[config.mk]
export PLATFORM = ihp-sg13g2
export DESIGN_NAME = tlm_mchan_fifo
export DESIGN_NICKNAME = d
export VERILOG_FILES = /design/src/rtl/tlm_mchan_fifo.sv
export SDC_FILE = /design/constraint.sdc
export NUM_CORES = 2
export LEC_CHECK = 0
export BUFFER_PORTS_ARGS = -buffer_cell sg13g2_buf_1
export CAP_MARGIN = 20
export CORE_MARGIN = 35
export CORE_UTILIZATION = 39
export CTS_CLUSTER_DIAMETER = 40
export DETAILED_ROUTE_END_ITERATION = 7
export HOLD_SLACK_MARGIN = 0.02
export SKIP_CTS_REPAIR_TIMING = 1
export SLEW_MARGIN = 20
export SYNTH_ARGS = -nofsm -noshare
export SYNTH_HDL_FRONTEND = slang
export SYNTH_SLANG_ARGS = --single-unit
export TNS_END_PERCENT = 30
[constraint.sdc]
create_clock -name clk_i -period 2.9 [get_ports clk_i]
set_clock_uncertainty 0.05 [all_clocks]
set_input_delay 0.145 -clock clk_i [delete_from_list [all_inputs] [get_ports clk_i]]
set_output_delay 0.145 -clock clk_i [all_outputs]
set_load 0.005 [all_outputs]
[src/rtl/tlm_mchan_fifo.sv]
`default_nettype none
// =============================================================================
// Module  : tlm_mchan_fifo
// Brief   : NUM_CH put channels, per-channel circular buffers, arbitrated into
//           one registered get port tagged with the source channel.
// Revision: 1.0 - initial release
// =============================================================================
module tlm_mchan_fifo #(
  parameter int DATA_W   = 32,
  parameter int DEPTH    = 16,
  parameter int NUM_CH   = 4,
  parameter int ARB_MODE = 0,
  localparam int CH_W    = (NUM_CH > 1) ? $clog2(NUM_CH) : 1,
  localparam int CNT_W   = $clog2(DEPTH + 1)
) (
  input  logic                      clk_i,
  input  logic                      reset_i,
  input  logic [NUM_CH-1:0]         put_valid_i,
  output logic [NUM_CH-1:0]         put_ready_o,
  input  logic [NUM_CH*DATA_W-1:0]  put_data_i,
  input  logic [NUM_CH-1:0]         flush_i,
  output logic                      get_valid_o,
  input  logic                      get_ready_i,
  output logic [DATA_W-1:0]         get_data_o,
  output logic [CH_W-1:0]           get_ch_o,
  output logic [NUM_CH*CNT_W-1:0]   used_o,
  output logic [NUM_CH-1:0]         full_o,
  output logic [NUM_CH-1:0]         empty_o
);

  localparam int PTR_W = $clog2(DEPTH);

  logic [DATA_W-1:0] mem_q    [NUM_CH][DEPTH];
  logic [PTR_W-1:0]  wr_ptr_q [NUM_CH];
  logic [PTR_W-1:0]  rd_ptr_q [NUM_CH];
  logic [CNT_W-1:0]  cnt_q    [NUM_CH];

  logic [CH_W-1:0]   last_q;
  logic              out_valid_q;
  logic [DATA_W-1:0] out_data_q;
  logic [CH_W-1:0]   out_ch_q;

  logic [CH_W-1:0]   grant_d;
  logic              grant_vld_d;
  logic              free_w;
  logic [NUM_CH-1:0] full_w, empty_w, push_w, pop_w, elig_w;

  assign free_w = ~out_valid_q | get_ready_i;

  for (genvar c = 0; c < NUM_CH; c++) begin : g_ch
    assign full_w[c]  = (cnt_q[c] == CNT_W'(DEPTH));
    assign empty_w[c] = (cnt_q[c] == '0);
    // A channel being flushed may neither accept nor be granted this cycle.
    assign push_w[c]  = put_valid_i[c] & ~full_w[c] & ~flush_i[c];
    assign elig_w[c]  = ~empty_w[c] & ~flush_i[c];
    assign pop_w[c]   = free_w & grant_vld_d & (grant_d == CH_W'(c));
    assign put_ready_o[c]           = ~full_w[c] & ~flush_i[c];
    assign used_o[c*CNT_W +: CNT_W] = cnt_q[c];
  end

  assign full_o      = full_w;
  assign empty_o     = empty_w;
  assign get_valid_o = out_valid_q;
  assign get_data_o  = out_data_q;
  assign get_ch_o    = out_ch_q;

  always_comb begin
    int idx;
    idx         = 0;
    grant_d     = '0;
    grant_vld_d = 1'b0;
    for (int i = 0; i < NUM_CH; i++) begin
      if (ARB_MODE == 1) idx = i;
      else               idx = (int'(last_q) + 1 + i) % NUM_CH;
      if (!grant_vld_d && elig_w[idx[CH_W-1:0]]) begin
        grant_vld_d = 1'b1;
        grant_d     = CH_W'(idx);
      end
    end
  end

  always_ff @(posedge clk_i) begin
    for (int c = 0; c < NUM_CH; c++) begin
      if (push_w[c]) mem_q[c][wr_ptr_q[c]] <= put_data_i[c*DATA_W +: DATA_W];
    end
  end

  always_ff @(posedge clk_i) begin
    if (reset_i) begin
      out_valid_q <= 1'b0;
      out_data_q  <= '0;
      out_ch_q    <= '0;
      // Pretend the last grant was the top channel so channel 0 is searched first.
      last_q      <= CH_W'(NUM_CH - 1);
      for (int c = 0; c < NUM_CH; c++) begin
        wr_ptr_q[c] <= '0;
        rd_ptr_q[c] <= '0;
        cnt_q[c]    <= '0;
      end
    end else begin
      if (free_w) begin
        out_valid_q <= grant_vld_d;
        if (grant_vld_d) begin
          out_data_q <= mem_q[grant_d][rd_ptr_q[grant_d]];
          out_ch_q   <= grant_d;
          last_q     <= grant_d;
        end
      end
      for (int c = 0; c < NUM_CH; c++) begin
        if (flush_i[c]) begin
          wr_ptr_q[c] <= '0;
          rd_ptr_q[c] <= '0;
          cnt_q[c]    <= '0;
        end else begin
          if (push_w[c]) wr_ptr_q[c] <= wr_ptr_q[c] + 1'b1;
          if (pop_w[c])  rd_ptr_q[c] <= rd_ptr_q[c] + 1'b1;
          case ({push_w[c], pop_w[c]})
            2'b10:   cnt_q[c] <= cnt_q[c] + 1'b1;
            2'b01:   cnt_q[c] <= cnt_q[c] - 1'b1;
            default: cnt_q[c] <= cnt_q[c];
          endcase
        end
      end
    end
  end

endmodule
`default_nettype wire
; ---- Yosys cells after proc, flatten, opt, wreduce, memory -nomap -nowiden
; Memory sizes are Yosys's and may differ from the RTL's.
; Index checks and enable logic that the tools add are counted.
[totals]
output_inout_bits = 67
mem_bits_rw = 2100
register_bits = 37
elab_cells = 305
mem_count = 4
in_bits = 139
[memory_table]
columns = name, depth, word_bits, rd, rd_clocked_by_memory_dff, wr, line
row1 = mem_q, 4, 512, 1, 0, 4, 33  ; logic [DATA_W-1:0] mem_q [NUM_CH][DEPTH];
row2 = cnt_q, 4, 5, 4, 0, 4, 36  ; logic [CNT_W-1:0] cnt_q [NUM_CH];
row3 = rd_ptr_q, 4, 4, 5, 0, 4, 35  ; logic [PTR_W-1:0] rd_ptr_q [NUM_CH];
row4 = wr_ptr_q, 4, 4, 4, 0, 4, 34  ; logic [PTR_W-1:0] wr_ptr_q [NUM_CH];
[op_classes]
reduce_logical = 20
n_lt_le_gt_ge = 13
add_sub_neg = 20
mux = 157
eq_ne = 15
bitwise = 72
[op_table]
columns = op, n
row1 = $mux W512, 4
row2 = $demux W32 S4, 4
row3 = $mux W32, 6
row4 = $bmux W32 S4, 1
row5 = $mux W1, 102
row6 = $mux W5, 16
row7 = $mux W4, 16
row8 = $or A1 B1 Y1, 33
row9 = $add A4 B1 Y4 const B, 8
row10 = $ge A5 B5 Y1 const B, 5
row11 = $not A4 Y5, 5
row12 = $and A1 B1 Y1, 21
row13 = $add A5 B1 Y5 const B, 4
row14 = $eq A5 B5 Y1 const B, 4
row15 = $logic_not A5 Y1, 4
row16 = $lt A5 B1 Y1 const B, 4
row17 = $sub A5 B1 Y5 const B, 4
row18 = $not A1 Y1, 13
row19 = $eq A2 B2 Y1 const B, 6
row20 = $lt A2 B3 Y1 const B, 4
row21 = $eq A2 B1 Y1 const B, 5
row22 = $bmux W1 S2, 4
row23 = $mux W2, 4
row24 = $reduce_or A2 Y1, 4
row25 = other kinds (6), 16

; ---- Longest topological paths before layout
[depth]
ltp_word = 25
mapped_depth = 20
ltp_nobuf = 11

; ---- Worst setup path before layout
; Ideal clock, no wire load.
[synth_path]
path_type = flip-flop to flip-flop
start = mem cnt_q[0][10] in the netlist's numbering
end = reg out_data_q[23] (netlist: get_data_o[23])
t_arrival_ns = 2.081
period_less_slack_ns = 2.250
setup_ns = 0.119
stages_incl_launch_ff = 19
slack_ns = 0.650
t_required_ns = 2.731
n_path_buf = 8
cell_sequence = dfrbpq_1 -> buf_8 -> nor4_1 -> buf_4 -> a21o_1 -> buf_4 -> a221oi_1 -> buf_2 -> nand3_1 -> nand4_1 -> buf_8 -> nor2_1 -> buf_4 -> buf_16 -> buf_4 -> mux2_1 -> a221oi_1 -> nor4_2 -> a21o_1
[synth_lines]
columns = item, line
row1 = from (decl), 36
row2 = to (signal assigned), 104  ; out_data_q <= mem_q[grant_d][rd_ptr_q[grant_d]];
row3 = to (decl), 40  ; logic [DATA_W-1:0] out_data_q;

==> impl_metrics.yaml <==
synthesis:
  ys_types: 38
  synth_top_cell_by_area: "dfrbpq_1"
  synth_top_area_share_pct: 56.8
  avgSynthCellArea_um2: 23.0
  synth_seq_cells: 2137
  ys.flop_type: "dfrbpq_1"
  yosys-mux-area-fraction_pct: 24.8
  synth_xor_area_share_pct: 0.213
  synth-simple-area-share_pct: 6.22
  synth_comb_area_leader: "multiplexers"
  syn_area_mm2: 0.184
  synth-compound-area-share_pct: 6.33
  yosysSeqAreaShare_pct: 56.8
  ys_warn_count: 1
  syn_inst: 8012
  synth_area_leaders: "dfrbpq_1 (57%), mux2_1 (23%), nand2_1 (2.4%)"
worst_setup_path:
  arrival_ps: 3190
  crit_type: "reg2reg"
  rr_startpoint: "cnt_q[0][16]"
  r2r_slack_ps: 20
  worstSetupStartpointType: "register"
  worstSetupStartpoint: "cnt_q[0][16]"
  crit_path_end_kind: "register"
  critPathMaxFanout: 8
  critPathRequiredTime_ps: 3210
floorplanning:
  core_mm2: 0.470
  start_util_pct: 39.2
  row_count: 181
  io_pins: 206
  tapCellCount: 0
  die_width_um: 757
  die-area_mm2: 0.574
  die_h_um: 757
timing:
  hold_viol: 0
  slew_violations: 0
  maxSlewHeadroom_pct: 70.7
  drv_fanout: 2
  setup_tns_ps: 0
  tightest_slew_ps: 735
  period_needed_ps: 2880
  setup_viol: 0
  max_freq_ghz: 0.347
  rsz0062_at_grt: "true"
  fin_crit_sh_pct: 99.3
clocking:
  cts_buffers: 498
  h-tree-depth: 6
  cts_tree: "built"
  cts-root-buf: "buf_16"
  path_clk_slew_ps: 20
  cts_sinks: 2137
  clkLatencyLatePin_ps: 490
  cts_max_path_buffers: 4
placed_design:
  dp_cells: 10738
  place_congestion: 0.532
  portBuffers: 205
  dp_hpwl_mm: 433
run_status:
  violations: "max-fanout violations"
  status: "finished, violations left"
min_path:
  hold_path.class: "in2reg"
  hold_start: "put_data_i[60]"
power:
  p_leak_nw: 16500
  vdd.ir_drop.worst_v: 0.0326
  p_per_area_mw_per_mm2: 488
routing:
  drcViolationCount: 0
  wire_per_inst_um: 48.6
  drt-total-wl_mm: 572
  via_per_inst: 6.59
  drt_iter0_markers: 6390
  dr_total_vias: 77399
  antenna_left: 0
  dr.pass1.iters: 7
finish:
  final-instance-count-excl-fill: 11753
  layout.nets: 11527
  layout-drive-gt1-share_pct: 11.3
  fin_util_pct: 50.1
  area_growth_pct: 27.6
global_routing:
  grt_pass1_vias: 76800
  grt-ovfl-total: 0
  antenna_found_initial: 15
  grt_max_degree: 17
  grt_first_pass_wirelength_mm: 767
  track_usage_pct: 12.3
job:
  max_cap_violations: 0
## layout by cell type, fill, tap and decap left out, types with 51 or more instances in the layout
cell type,Yosys,final
buf_1,607,1058
mux4_1,88,88
a22oi_1,374,374
and2_1,61,59
nand2_1,610,609
tiehi,1,2137
nand2b_1,51,51
buf_2,132,313
nor2_1,99,97
dlygate4sd3_1,0,138
dfrbpq_1,2137,2137
inv_1,60,138
nand4_1,58,58
a221oi_1,226,226
inv_4,0,53
mux2_1,2331,2331
inv_2,0,76
buf_8,95,174
buf_4,126,115
buf_16,9,558
a21oi_1,241,239
nand3_1,271,271
o21ai_1,157,157
## power breakdown
group	total, mW	internal (mW)	switching [mW]
combinational	28.3	11.1	17.2
clock	42.9	30.4	12.4
sequential	43.5	42.6	0.911
total	115	84.1	30.6
## logic make-up (layout without fill, tap and decap cells)
group,Yosys count,after routing
AO/OA/AOI/OAI,1053,1053
AND/OR/NAND/NOR,1346,1346
flip-flops,2137,2137
other,1,2148
XOR/XNOR,27,27
buffers and inverters,1029,2623
multiplexers,2419,2419
## worst paths after layout
kind / cells past startpoint / end
worst min-delay path: 3 / mem_q[1][348]
worst max register to register: 16 / get_data_o[12]
worst max-delay path: 16 / get_data_o[12]
worst min register to register: 2 / get_ch_o[1]
## registers in the layout, summed over array words and instances (netlist names)
signal       count
rd_ptr_q        16
get_ch_o         2
wr_ptr_q        16
get_valid_o      1
last_q           2
get_data_o      32
mem_q         2048
cnt_q           20
## routing by layer
metal	part of all wire, %	up-vias	GRT usage [%]	routed length (µm)
Metal1	-	35668	-	-
Metal2	47	37970	28.2	271000
Metal3	45	3632	20.3	259000
Metal4	7.1	129	1.25	40600
Metal5	0.24	-	0.0400	1400
## stage by stage
step | power, mW | setup WS [ps] | cell area [µm²] | hold WS [ps]
after floorplan | 60.6 | 650 | 200000 | 230
after global placement | 70.9 | -251 | 204000 | 238
after detailed placement | 71.0 | -196 | 204000 | 245
after CTS | 113 | -239 | 233000 | -380
after global routing | 117 | -80.1 | 235000 | 24.2
final | 115 | 20.8 | 235000 | 187
## synthesized netlist by cell type (6+ instances only)
cell type and number:
a21o_1 49, buf_1 607, and3_1 18, a221oi_1 226
nand3b_1 17, and4_1 7, nor2b_1 31, buf_16 9
buf_8 95, buf_2 132, nand3_1 271, or2_1 13
buf_4 126, nor2_1 99, nor4_1 24, mux2_1 2331
nand4_1 58, o21ai_1 157, nand2_2 6, a22oi_1 374
nor4_2 11, nand2b_1 51, inv_1 60, xor2_1 13
nor2_2 6, dfrbpq_1 2137, and2_1 61, xnor2_1 14
mux4_1 88, nor3_1 52, a21oi_1 241, nand2_1 610
## worst max-delay path, cell delays in order, from the launching register on
cell      delay (ps)
dfrbpq_1         220
nor4_2           200
buf_2            130
a21oi_2           80
a221oi_1         260
nand3_1          160
and4_2           170
nand2_1          110
buf_8            140
buf_8            110
buf_4            150
buf_4            140
and4_1           160
nor2_1            40
a221oi_1         400
nand3b_1         180
o21ai_1           60
## final cells by class
cell class              instances  area [µm²]
fillers                     24881      235000
flip-flops and latches       2137      105000
multi-input cells            4845       69200
clock buffers                 647       27300
repair buffers               1709       16500
tie cells                    2137       15500
clock inverters               207        1550
inverters                      60         328
diodes                         11        59.9
(Power assumes the default switching activity.)
